## src/rtl/calc_pkg.sv

```systemverilog
// Shared definitions for the calculator command front end: word layout,
// field offsets and the issue FSM encoding.
package calc_pkg;

    localparam int CMD_W  = 19;
    localparam int RES_W  = 11;
    localparam int OP_MSB = 18;
    localparam int OP_LSB = 16;
    localparam int A_MSB  = 15;
    localparam int B_MSB  = 7;

    typedef enum logic [1:0] {
        IDLE  = 2'd0,
        ISSUE = 2'd1,
        WAIT  = 2'd2
    } state_e;

    typedef struct packed {
        logic [2:0] op;
        logic [7:0] a;
        logic [7:0] b;
    } cmd_t;

endpackage

```

## src/rtl/calc_cmd_fifo.sv

```systemverilog
// Command FIFO: DEPTH x cmd_t storage, wrapping pointers, occupancy counter.
// Push when full and pop when empty are dropped here so callers cannot corrupt state.
module calc_cmd_fifo
    import calc_pkg::*;
#(
    parameter  int DEPTH = 4,
    localparam int AW    = $clog2(DEPTH),
    localparam int CW    = AW + 1
) (
    input  logic          clk,
    input  logic          rst_n,
    input  logic          push,
    input  logic          pop,
    input  cmd_t          wdata,
    output cmd_t          head,
    output logic [CW-1:0] count,
    output logic          full,
    output logic          empty
);

    cmd_t          mem_q [DEPTH];
    cmd_t          mem_d [DEPTH];
    logic [AW-1:0] wr_ptr_q, wr_ptr_d;
    logic [AW-1:0] rd_ptr_q, rd_ptr_d;
    logic [CW-1:0] count_q, count_d;
    logic          do_push, do_pop;

    assign full  = (count_q == CW'(DEPTH));
    assign empty = (count_q == '0);
    assign count = count_q;
    assign head  = mem_q[rd_ptr_q];

    always_comb begin
        do_push  = push & ~full;
        do_pop   = pop & ~empty;
        mem_d    = mem_q;
        wr_ptr_d = wr_ptr_q;
        rd_ptr_d = rd_ptr_q;
        count_d  = count_q;
        if (do_push) begin
            mem_d[wr_ptr_q] = wdata;
            wr_ptr_d        = wr_ptr_q + AW'(1);
        end
        if (do_pop) begin
            rd_ptr_d = rd_ptr_q + AW'(1);
        end
        case ({do_push, do_pop})
            2'b10:   count_d = count_q + CW'(1);
            2'b01:   count_d = count_q - CW'(1);
            default: count_d = count_q;
        endcase
    end

    always_ff @(posedge clk or negedge rst_n) begin
        if (!rst_n) begin
            for (int i = 0; i < DEPTH; i++) mem_q[i] <= '0;
            wr_ptr_q <= '0;
            rd_ptr_q <= '0;
            count_q  <= '0;
        end else begin
            mem_q    <= mem_d;
            wr_ptr_q <= wr_ptr_d;
            rd_ptr_q <= rd_ptr_d;
            count_q  <= count_d;
        end
    end

endmodule

```

## src/rtl/calc_cmd_driver.sv

```systemverilog
// Sequential front end for the combinational calculator: buffers command words,
// issues one at a time, and returns {codigo, saida} on a valid/ready stream.
module calc_cmd_driver
    import calc_pkg::*;
#(
    parameter  int DEPTH = 4,
    localparam int CW    = $clog2(DEPTH) + 1
) (
    input  logic             clk,
    input  logic             rst_n,
    input  logic             cmd_valid,
    output logic             cmd_ready,
    input  logic [CMD_W-1:0] cmd_data,
    output logic [2:0]       codigo,
    output logic [7:0]       entrada_A,
    output logic [7:0]       entrada_B,
    input  logic [7:0]       saida,
    output logic             res_valid,
    input  logic             res_ready,
    output logic [RES_W-1:0] res_data,
    output logic [CW-1:0]    count
);

    state_e           state_q, state_d;
    cmd_t             head, wdata;
    logic             fifo_full, fifo_empty, fifo_push, fifo_pop;
    logic             capture, res_clear;
    logic [2:0]       codigo_q, codigo_d;
    logic [7:0]       a_q, a_d, b_q, b_d;
    logic             res_valid_q, res_valid_d;
    logic [RES_W-1:0] res_data_q, res_data_d;

    assign wdata     = '{op: cmd_data[OP_MSB:OP_LSB], a: cmd_data[A_MSB:B_MSB+1], b: cmd_data[B_MSB:0]};
    assign cmd_ready = ~fifo_full;
    assign fifo_push = cmd_valid & cmd_ready;

    calc_cmd_fifo #(.DEPTH(DEPTH)) u_fifo (
        .clk   (clk),
        .rst_n (rst_n),
        .push  (fifo_push),
        .pop   (fifo_pop),
        .wdata (wdata),
        .head  (head),
        .count (count),
        .full  (fifo_full),
        .empty (fifo_empty)
    );

    always_ff @(posedge clk or negedge rst_n) begin
        if (!rst_n) state_q <= IDLE;
        else        state_q <= state_d;
    end

    always_comb begin
        state_d = state_q;
        case (state_q)
            IDLE:    if (!fifo_empty) state_d = ISSUE;
            ISSUE:   state_d = WAIT;
            WAIT:    if (res_ready) state_d = fifo_empty ? IDLE : ISSUE;
            default: state_d = IDLE;
        endcase
    end

    // The WAIT handshake pops the next command directly, giving ISSUE/WAIT back-to-back.
    always_comb begin
        fifo_pop  = 1'b0;
        capture   = 1'b0;
        res_clear = 1'b0;
        case (state_q)
            IDLE:  fifo_pop = ~fifo_empty;
            ISSUE: capture  = 1'b1;
            WAIT: begin
                res_clear = res_ready;
                fifo_pop  = res_ready & ~fifo_empty;
            end
            default: ;
        endcase
    end

    always_comb begin
        codigo_d    = fifo_pop ? head.op : codigo_q;
        a_d         = fifo_pop ? head.a  : a_q;
        b_d         = fifo_pop ? head.b  : b_q;
        res_valid_d = res_valid_q;
        res_data_d  = res_data_q;
        if (capture) begin
            res_valid_d = 1'b1;
            res_data_d  = {codigo_q, saida};
        end else if (res_clear) begin
            res_valid_d = 1'b0;
        end
    end

    always_ff @(posedge clk or negedge rst_n) begin
        if (!rst_n) begin
            codigo_q    <= '0;
            a_q         <= '0;
            b_q         <= '0;
            res_valid_q <= 1'b0;
            res_data_q  <= '0;
        end else begin
            codigo_q    <= codigo_d;
            a_q         <= a_d;
            b_q         <= b_d;
            res_valid_q <= res_valid_d;
            res_data_q  <= res_data_d;
        end
    end

    assign codigo    = codigo_q;
    assign entrada_A = a_q;
    assign entrada_B = b_q;
    assign res_valid = res_valid_q;
    assign res_data  = res_data_q;

endmodule

```

## config.mk

```make
export PLATFORM = asap7
export DESIGN_NAME = calc_cmd_driver
export DESIGN_NICKNAME = d
export VERILOG_FILES = /design/src/rtl/calc_pkg.sv /design/src/rtl/calc_cmd_fifo.sv /design/src/rtl/calc_cmd_driver.sv
export SDC_FILE = /design/constraint.sdc
export NUM_CORES = 1
export LEC_CHECK = 0
export BUFFER_PORTS_ARGS = -buffer_cell BUFx2_ASAP7_75t_R
export CAP_MARGIN = 20
export CORE_ASPECT_RATIO = 1.25
export CORE_MARGIN = 3
export CORE_UTILIZATION = 55
export CORNER = WC
export CTS_BUF_LIST = BUFx2_ASAP7_75t_R BUFx4_ASAP7_75t_R BUFx8_ASAP7_75t_R
export DETAILED_ROUTE_END_ITERATION = 8
export PLACE_DENSITY = 0.8
export REMOVE_ABC_BUFFERS = 1
export SLEW_MARGIN = 10
export SYNTH_ARGS = -nofsm -noshare
export SYNTH_HDL_FRONTEND = slang
export SYNTH_SLANG_ARGS = --single-unit
```

## constraint.sdc

```tcl
# times in ps, capacitances in fF
create_clock -name clk -period 380 [get_ports clk]
set_input_delay 38 -clock clk [delete_from_list [all_inputs] [get_ports clk]]
set_output_delay 38 -clock clk [all_outputs]
set_load 1 [all_outputs]
```

==> reports/metrics.yaml, run 1 <==
outcome: "complete, but fails checks"
synth-simple-area-share_pct: 17.1
critical_path_buf_inv_count: 2
place.gp.congestion: 0.566
end_kind: "flop"
layout-drive-gt1-share_pct: 34.4
reg2regPathDepth: 6
relSlewSlack_pct: 60.0
synthAdderAreaFrac_pct: 0
die_width_um: 16.9
wl_per_cell_um: 1.96
wl_um: 1890
port_buffers: 65
critPathMaxStageDelay_ps: 103
critical_path_class: "flop to flop"
ant_nets: 0
async_flop_share_pct: 100
cp_cell_sequence: "NAND2x1 -> BUFx2 -> OA211x2 -> BUFx6f -> AND3x1 -> AO21x1"
synth_comb_area_leader: "compound AO/OA/AOI/OAI gates"
cts_root_buffer: "BUFx4"
diodes: 0
drc: 0
fillers: 679
synth_cell_types: 23
r2r_start: "u_fifo.count[0]"
die_area_sq_um: 334
cp_top_family: "flip-flops"
path_max_fanout: 7
synth_cells: 578
synth_common_cells: "DFFASRHQNx1, INVx1, AO21x1"
violations: "setup timing"
area_growth_pct: 28.4
hp-class: "primary input to flop"
yosys.area.top_type: "DFFASRHQNx1"
ios: 66
hold_depth: 4
final_util_pct: 73.3
fin_cells: 962
hpwlAfterDp_um: 1280
postLayoutCellArea_sq_um: 106
setup_ws_ps: -13.0
hold_end: "u_fifo.mem_q[41]"
crit_arrival_ps: 474
die_h_um: 19.7
ir_worst_vdd_v: 0.00841
ys.flop_type: "DFFASRHQNx1"
ys_ff_latch: 116
routed_via_density: 6.51
setup_violations: 24
grt_pass1_vias: 5754
crit_path_start_kind: "flop"
grt_pass1_wl_um: 2910
nNetsFinal: 882
min_from: "cmd_data[3]"
rsz0062_at_grt: "true"
hold_viol_final: 0
synth-compound-area-share_pct: 18.8
reg2reg_to: "u_fifo.mem_q[47]"
power.density_nw_per_um2: 15500
drv_slew: 0
place_ws_ps: 8.12
synth-seq-area-share_pct: 53.4
worstSkewPairLatency_ps: 114
overflow: 0
max_cap_violations: 0
ys_warn_count: 1
grt_max_degree: 43
drtIter0Drc: 172
fmaxAchievable_ghz: 2.54
core_area_sq_um: 144
finClkSkew_ps: 7.52
h-tree-depth: 4
crit_slowest_cell: "DFFASRHQNx1"
synth_most_common_cell: "DFFASRHQNx1"
synth_top_area_share_pct: 53.4
synth_area_leaders: "DFFASRHQNx1, AO21x1, OA211x2"
drt-pass1-iter-count: 4
start_util_pct: 57.1
rows: 49
synth_xor_area_share_pct: 1.36
dp_cells: 850
clk_pin_slew_worst_paths_ps: 22
worst_ep_required_time_ps: 461
r2r_setup_slack_ps: -13
cts_buffer_depth: 2
syn_area_sq_um: 82.4
worstMarginPinSlew_ps: 128
cts_made_buffers: 17
period_needed_ps: 393
dpl-instance-area_sq_um: 94.9
avgSynthCellArea_sq_um: 0.143
cts_tree: "done"
period_share_pct: 103
vias: 6260
total_leakage_power_nw: 963
cts_num_sinks: 116
grt_use_total_pct: 6.73
==> how the worst max path moves through the flow <==
stage                       endpoint  depth (start not counted)          startpoint
floorplan                  codigo[0]                          3  u_fifo.rd_ptr_q[1]
global placement    u_fifo.mem_q[20]                          4  u_fifo.wr_ptr_q[1]
detailed placement  u_fifo.mem_q[47]                          4     u_fifo.count[1]
CTS                  u_fifo.count[0]                          6     u_fifo.count[1]
global route               cmd_ready                          4     u_fifo.count[0]
finish              u_fifo.mem_q[47]                          6     u_fifo.count[0]
==> final cells by class <==
type,count,area (sq um),area share [%]
Tie cell,116,5.07,4.80
Multi-Input combinational cell,323,30.7,29.0
Clock buffer,23,3.75,3.54
Timing Repair Buffer,179,14.5,13.7
Clock inverter,9,0.627,0.593
Tap cell,98,2.86,2.70
Inverter,98,4.32,4.08
Sequential cell,116,44.0,41.6
==> cell usage in the layout, fill, tap and decap left out, types with 6 or more instances in the layout <==
master,instances
NOR2x1,48
OA21x2,26
BUFx8,20
AND3x1,39
BUFx2,151
INVx3,6
BUFx3,10
AO21x1,85
XNOR2x2,7
DFFASRHQNx1,116
INVx1,97
OA211x2,43
TIEHIx1,116
OR3x1,23
NAND2x1,40
BUFx6f,16
==> repair_timing <==
| item | 4_1_cts | 5_1_grt |
|---|---|---|
| setup buffers | 3 | 7 |
| pin swaps | 3 | 3 |
| hold buffers | 60 | 10 |
| endpoints found under the hold margin | 128 | 14 |
| endpoints found under the setup margin | 1 | 56 |
==> registers in the layout (all words and copies together) (netlist names) <==
register         cells
u_fifo.count         3
entrada_B            8
u_fifo.mem_q        76
codigo               3
u_fifo.wr_ptr_q      2
res_valid            1
state_q              2
entrada_A            8
res_data            11
u_fifo.rd_ptr_q      2
==> power breakdown <==
part           internal (W)  switching [W]
sequential         0.000494      0.0000860
clock              0.000153       0.000108
combinational      0.000427       0.000376
total               0.00107       0.000570
==> kinds of logic after synthesis <==
family / Yosys count
other: 1
and+or+nand+nor: 159
DFF: 116
xor gates and xnor gates: 7
AOI/OAI and AO/OA: 157
buffers and inverters: 138
==> per-layer routing <==
layer | GRT usage, % | up-vias | wire, um
M1 | - | 2305 | -
M2 | 14.4 | 3369 | 591
M3 | 13.8 | 501 | 973
M4 | 2.27 | 77 | 241
M5 | 2.25 | 4 | 80
M6 | 0 | 4 | 0
M7 | 0 | - | 2
==> worst reg2reg max path, delay by kind of cell (launching register included) <==
kind	cells	stage delay, ps
AO/OA/AOI/OAI	2	93
AND/OR/NAND/NOR	2	80
flip-flops	1	103
buffers and inverters	2	84
==> metrics by stage <==
| step | total power (W) | setup TNS [ps] | hold slack, ps |
|---|---|---|---|
| final | 0.00165 | -114 | 6.84 |
| after global routing | 0.00171 | -351 | -0.276 |
| after CTS | 0.00162 | -3.70 | 0.339 |
| after detailed placement | 0.00135 | 0 | 68.3 |
| after global placement | 0.00133 | 0 | 67.1 |
| after floorplan | 0.00115 | -11183 | 9.75 |
Note: power is estimated with default switching activity, not from simulation.
==> run 2, diff against run 1 <==
MAX_ROUTING_LAYER = M5   (was default)
==> run 2 against run 1 <==
Hold slack worse by 1.5 ps; register-to-register slack gained 7 ps; non-clock buffer count decreased by 9; critical path depth unchanged; flip-flop and latch count stayed put; final area down 0.91%; largest power group unchanged; sequential share of layout area grew 0.38 points; global-route usage rose by 2.0 points; the run still ends with setup timing unresolved; combinational power decreased by 2%; first-iteration DRC count down 20%.
==> reports/metrics.yaml, run 2 (synthesized netlist as in run 1, its figures left out) <==
tns_ps: -78.4
busiest_layer: "M2"
drc: 0
m2_length_um: 609
overflow: 0
top_register: "u_fifo.mem_q"
crit_arrival_ps: 466
cts_made_buffers: 17
grt_util_m4_pct: 2.19
die_width_um: 16.9
end_kind: "flop"
cts_tree: "done"
worstSkewPairLatency_ps: 113
hold_ws_ps: 5.31
layout-drive-gt1-share_pct: 33.6
hold_depth: 4
vias: 6145
rsz0062_at_grt: "true"
fmaxAchievable_ghz: 2.59
worst_ep_required_time_ps: 460
final_cell_mix: "BUFx2, DFFASRHQNx1, TIEHIx1"
rows: 49
cts_root_buffer: "BUFx4"
die_area_sq_um: 334
wl_per_cell_um: 1.94
m4_length_um: 223
largest_reg_flops: 76
hold_end: "u_fifo.mem_q[42]"
setup_ws_ps: -6.26
grt_pass1_vias: 5644
hp-class: "primary input to flop"
reg2reg_to: "u_fifo.mem_q[47]"
ir_worst_vdd_v: 0.00788
relSlewSlack_pct: 59.5
violations: "setup timing"
mostFrequentLayoutCell: "BUFx2"
finalPower_w: 0.00163
drv_slew: 0
wl_m3_um: 943
grt_pass1_wl_um: 2910
place_ws_ps: 12.3
drt-pass1-iter-count: 4
place.gp.congestion: 0.621
r2r_start: "u_fifo.count[0]"
nNetsFinal: 873
routed_via_density: 6.45
wl_um: 1850
start_util_pct: 57.1
grt_max_degree: 43
min_from: "cmd_data[4]"
die_h_um: 19.7
cts_buffer_depth: 2
finClkSkew_ps: 7.34
setup_violations: 28
path_max_fanout: 7
ios: 66
area_growth_pct: 27.2
crit_path_start_kind: "flop"
m2_usage_pct: 14.3
max_cap_violations: 0
clk_pin_slew_worst_paths_ps: 22
period_needed_ps: 386
drtIter0Drc: 137
final_util_pct: 72.6
port_buffers: 65
cts_num_sinks: 116
h-tree-depth: 4
diodes: 0
m3_usage_pct: 13.9
r2r_setup_slack_ps: -6
grt_use_total_pct: 8.72
worstMarginPinSlew_ps: 130
outcome: "complete, but fails checks"
reg2regPathDepth: 6
critical_path_class: "flop to flop"
hold_viol_final: 0
hpwlAfterDp_um: 1270
power.density_nw_per_um2: 15500
core_area_sq_um: 144
total_leakage_power_nw: 946
period_share_pct: 102
fillers: 688
ant_nets: 0
[run 2: critical path: stages (launching register included)]
cell         delay, ps
DFFASRHQNx1        112
NAND2x1             34
BUFx2               39
OA211x2             62
BUFx6f              40
AND3x1              38
AO21x1              26
[run 2: power breakdown]
group	leakage [nW]	internal, W	switching (W)	total (W)
combinational	593	0.000417	0.000372	0.000789
sequential	275	0.000494	0.0000848	0.000579
clock	77.8	0.000151	0.000108	0.000259
[run 2: what timing repair did]
| action | 4_1_cts | 5_1_grt |
|---|---|---|
| endpoints found under the hold margin | 128 | 6 |
| endpoints found under the setup margin | 1 | 61 |
| setup buffers | 6 | 1 |
| pin swaps | 4 | 1 |
| hold buffers | 60 | 4 |
[run 2: through the flow]
| step | instance area, sq um | instances |
|---|---|---|
| after global placement | 94.9 | 850 |
| after floorplan | 84.0 | 653 |
| after detailed placement | 94.9 | 850 |
| final | 105 | 952 |
| after CTS | 104 | 947 |
| after global routing | 105 | 952 |
[run 2: how the worst max path moves through the flow]
stage	from	slack, ps	end	depth (start not counted)
global placement	u_fifo.wr_ptr_q[1]	16	u_fifo.mem_q[20]	4
detailed placement	u_fifo.count[1]	12	u_fifo.count[0]	5
finish	u_fifo.count[0]	-6	u_fifo.mem_q[47]	6
floorplan	u_fifo.rd_ptr_q[1]	-290	codigo[0]	3
global route	u_fifo.count[1]	-18	u_fifo.count[0]	6
CTS	u_fifo.count[0]	-5	cmd_ready	4
[run 2: layer usage]
layer  vias to the layer above  share of wire, %
M1                        2286                 -
M2                        3334                33
M3                         471                51
M4                          54                12
M5                           0               3.7
M6                           0                 0
M7                           -                 0
[run 2: area by class of cell]
cell class                 count  area (sq um)  area share [%]
timing repair buffer         170          13.6            13.0
tap                           98          2.86            2.73
clock inverter                 9         0.642           0.612
tie                          116          5.07            4.84
clock buffer                  22          3.67            3.50
inverter                      98          4.30            4.10
sequential                   116          44.0            41.9
multi-input combinational    323          30.7            29.2
==> run 3, diff against run 2 <==
SETUP_SLACK_MARGIN = 40.0   (was default)
==> run 3 against run 2 <==
The flow still finishes with violations (setup timing); largest power group unchanged; critical path depth did not move; clock skew rose by 2.3 ps; count of clock-buffer cells in the layout did not move; core utilization rose by 3.4 points; worst setup slack got worse by 7.5 ps; via count rose by 3.6%; routed wire length rose by 8.9%; hold slack got worse by 0.40 ps; fmax fell by 1.9%; cell count rose by 2.3%; highest routed layer unchanged.
==> reports/metrics.yaml, run 3 (synthesized netlist as in run 1, its figures left out) <==
outcome: "complete, but fails checks"
violations: "setup timing"
total_leakage_power_nw: 1060
ir_worst_vdd_v: 0.00832
ios: 66
overflow: 0
wl_um: 2010
die_area_sq_um: 334
start_util_pct: 57.1
worstMarginPinSlew_ps: 129
period_share_pct: 104
drt-pass1-iter-count: 4
routed_via_density: 6.54
worst_ep_required_time_ps: 460
hpwlAfterDp_um: 1270
h-tree-depth: 4
mostFrequentLayoutCell: "BUFx2"
worstSkewPairLatency_ps: 116
diodes: 0
top_register: "u_fifo.mem_q"
largest_reg_flops: 76
finClkSkew_ps: 9.61
relSlewSlack_pct: 59.6
critPathMaxStageDelay_ps: 112
hold_viol_final: 0
cp_cell_sequence: "BUFx3 -> NOR2x1 -> OA211x2 -> BUFx16f -> NOR2x2 -> AO21x1"
setup_ws_ps: -13.7
crit_path_start_kind: "flop"
hp-class: "primary input to flop"
cts_buffer_depth: 2
cts_made_buffers: 17
clk_pin_slew_worst_paths_ps: 23
period_needed_ps: 394
postLayoutCellArea_sq_um: 110
cts_tree: "done"
place.gp.congestion: 0.621
grt_pass1_vias: 5842
rsz0062_at_grt: "true"
crit_arrival_ps: 474
vias: 6369
hold_ws_ps: 4.90
grt_pass1_wl_um: 3040
wl_per_cell_um: 2.06
finalPower_w: 0.00174
port_buffers: 65
max_cap_violations: 0
layout-drive-gt1-share_pct: 38.7
cts_root_buffer: "BUFx4"
critical_path_class: "flop to flop"
setup_violations: 55
final_cell_mix: "BUFx2, DFFASRHQNx1, TIEHIx1"
die_h_um: 19.7
fmaxAchievable_ghz: 2.54
fillers: 632
grt_use_total_pct: 9.16
grt_max_degree: 43
nNetsFinal: 895
tns_ps: -239
core_area_sq_um: 144
crit_slowest_cell: "DFFASRHQNx1"
path_max_fanout: 7
final_util_pct: 76.0
drc: 0
area_growth_pct: 33.2
drtIter0Drc: 170
end_kind: "flop"
cp_top_family: "compound AO/OA/AOI/OAI gates"
rows: 49
ant_nets: 0
power.density_nw_per_um2: 15800
die_width_um: 16.9
critical_path_buf_inv_count: 2
cts_num_sinks: 116
drv_slew: 0
dpl-instance-area_sq_um: 94.9
run 3: cell types whose count changed in the layout (fill, tap and decap cells not counted), moves of 2 or more:
| cell | previous run | this run |
|---|---|---|
| INVx3 | 4 | 6 |
| BUFx12f | 0 | 3 |
| NOR2x1 | 48 | 20 |
| NOR2x2 | 0 | 28 |
| INVx1 | 97 | 95 |
| BUFx3 | 9 | 15 |
| BUFx6f | 13 | 19 |
| BUFx4f | 0 | 5 |
run 3: tightest hold or removal path, delay by kind of cell:
kind | cells | cell delay, ps
compound gates | 1 | 27
buf+inv | 2 | 53
simple gates | 1 | 24
run 3: routing by layer:
metal	track usage, %	share of wire, %	wire length, um	vias to the layer above
M1	-	-	-	2330
M2	14.8	31	632	3429
M3	14.8	52	1040	552
M4	2.38	13	266	58
M5	2.22	3.5	71	0
M6	-	0	0	0
M7	-	0	0	-
run 3: repair_timing:
item                                   4_1_cts  5_1_grt
pin swaps                                    8        9
setup endpoints to repair                  100      106
endpoints found under the hold margin      128       12
setup buffers                               14        3
gates cloned                                 5        4
hold buffers                                60        7
run 3: cell type report:
type | instances | area (sq um) | share of cell area, %
inverter | 98 | 4.36 | 3.97
sequential | 116 | 44.0 | 40.1
timing repair buffer | 192 | 16.8 | 15.3
tap | 98 | 2.86 | 2.60
multi-input combinational | 323 | 32.4 | 29.5
clock inverter | 9 | 0.642 | 0.585
tie | 116 | 5.07 | 4.62
clock buffer | 22 | 3.67 | 3.35
run 3: worst paths after layout:
| kind | startpoint | end | slack (ps) | cells after the start |
|---|---|---|---|---|
| min in group asynchronous | rst_n | u_fifo.mem_q[38] | 10 | 4 |
| hold / removal | cmd_data[5] | u_fifo.mem_q[24] | 5 | 4 |
| max in group asynchronous | rst_n | u_fifo.mem_q[16] | 322 | 4 |
| hold reg to reg | res_valid | res_valid | 90 | 1 |
| setup reg to reg | u_fifo.wr_ptr_q[0] | u_fifo.mem_q[16] | -14 | 6 |
| setup / recovery | u_fifo.wr_ptr_q[0] | u_fifo.mem_q[16] | -14 | 6 |
run 3: per-stage QoR:
step | worst slack (ps) | std cells
2_1_floorplan | -290 | 653
3_3_place_gp | 16.2 | 850
3_5_place_dp | 12.3 | 850
4_1_cts | -4.28 | 960
5_1_grt | -18.9 | 974
6_report | -13.7 | 974
run 3: power breakdown:
| part | internal [W] | leakage [nW] | total, W | switching [W] |
|---|---|---|---|---|
| logic | 0.000481 | 704 | 0.000884 | 0.000402 |
| clock network | 0.000151 | 77.8 | 0.000260 | 0.000108 |
| registers | 0.000494 | 275 | 0.000591 | 0.0000975 |
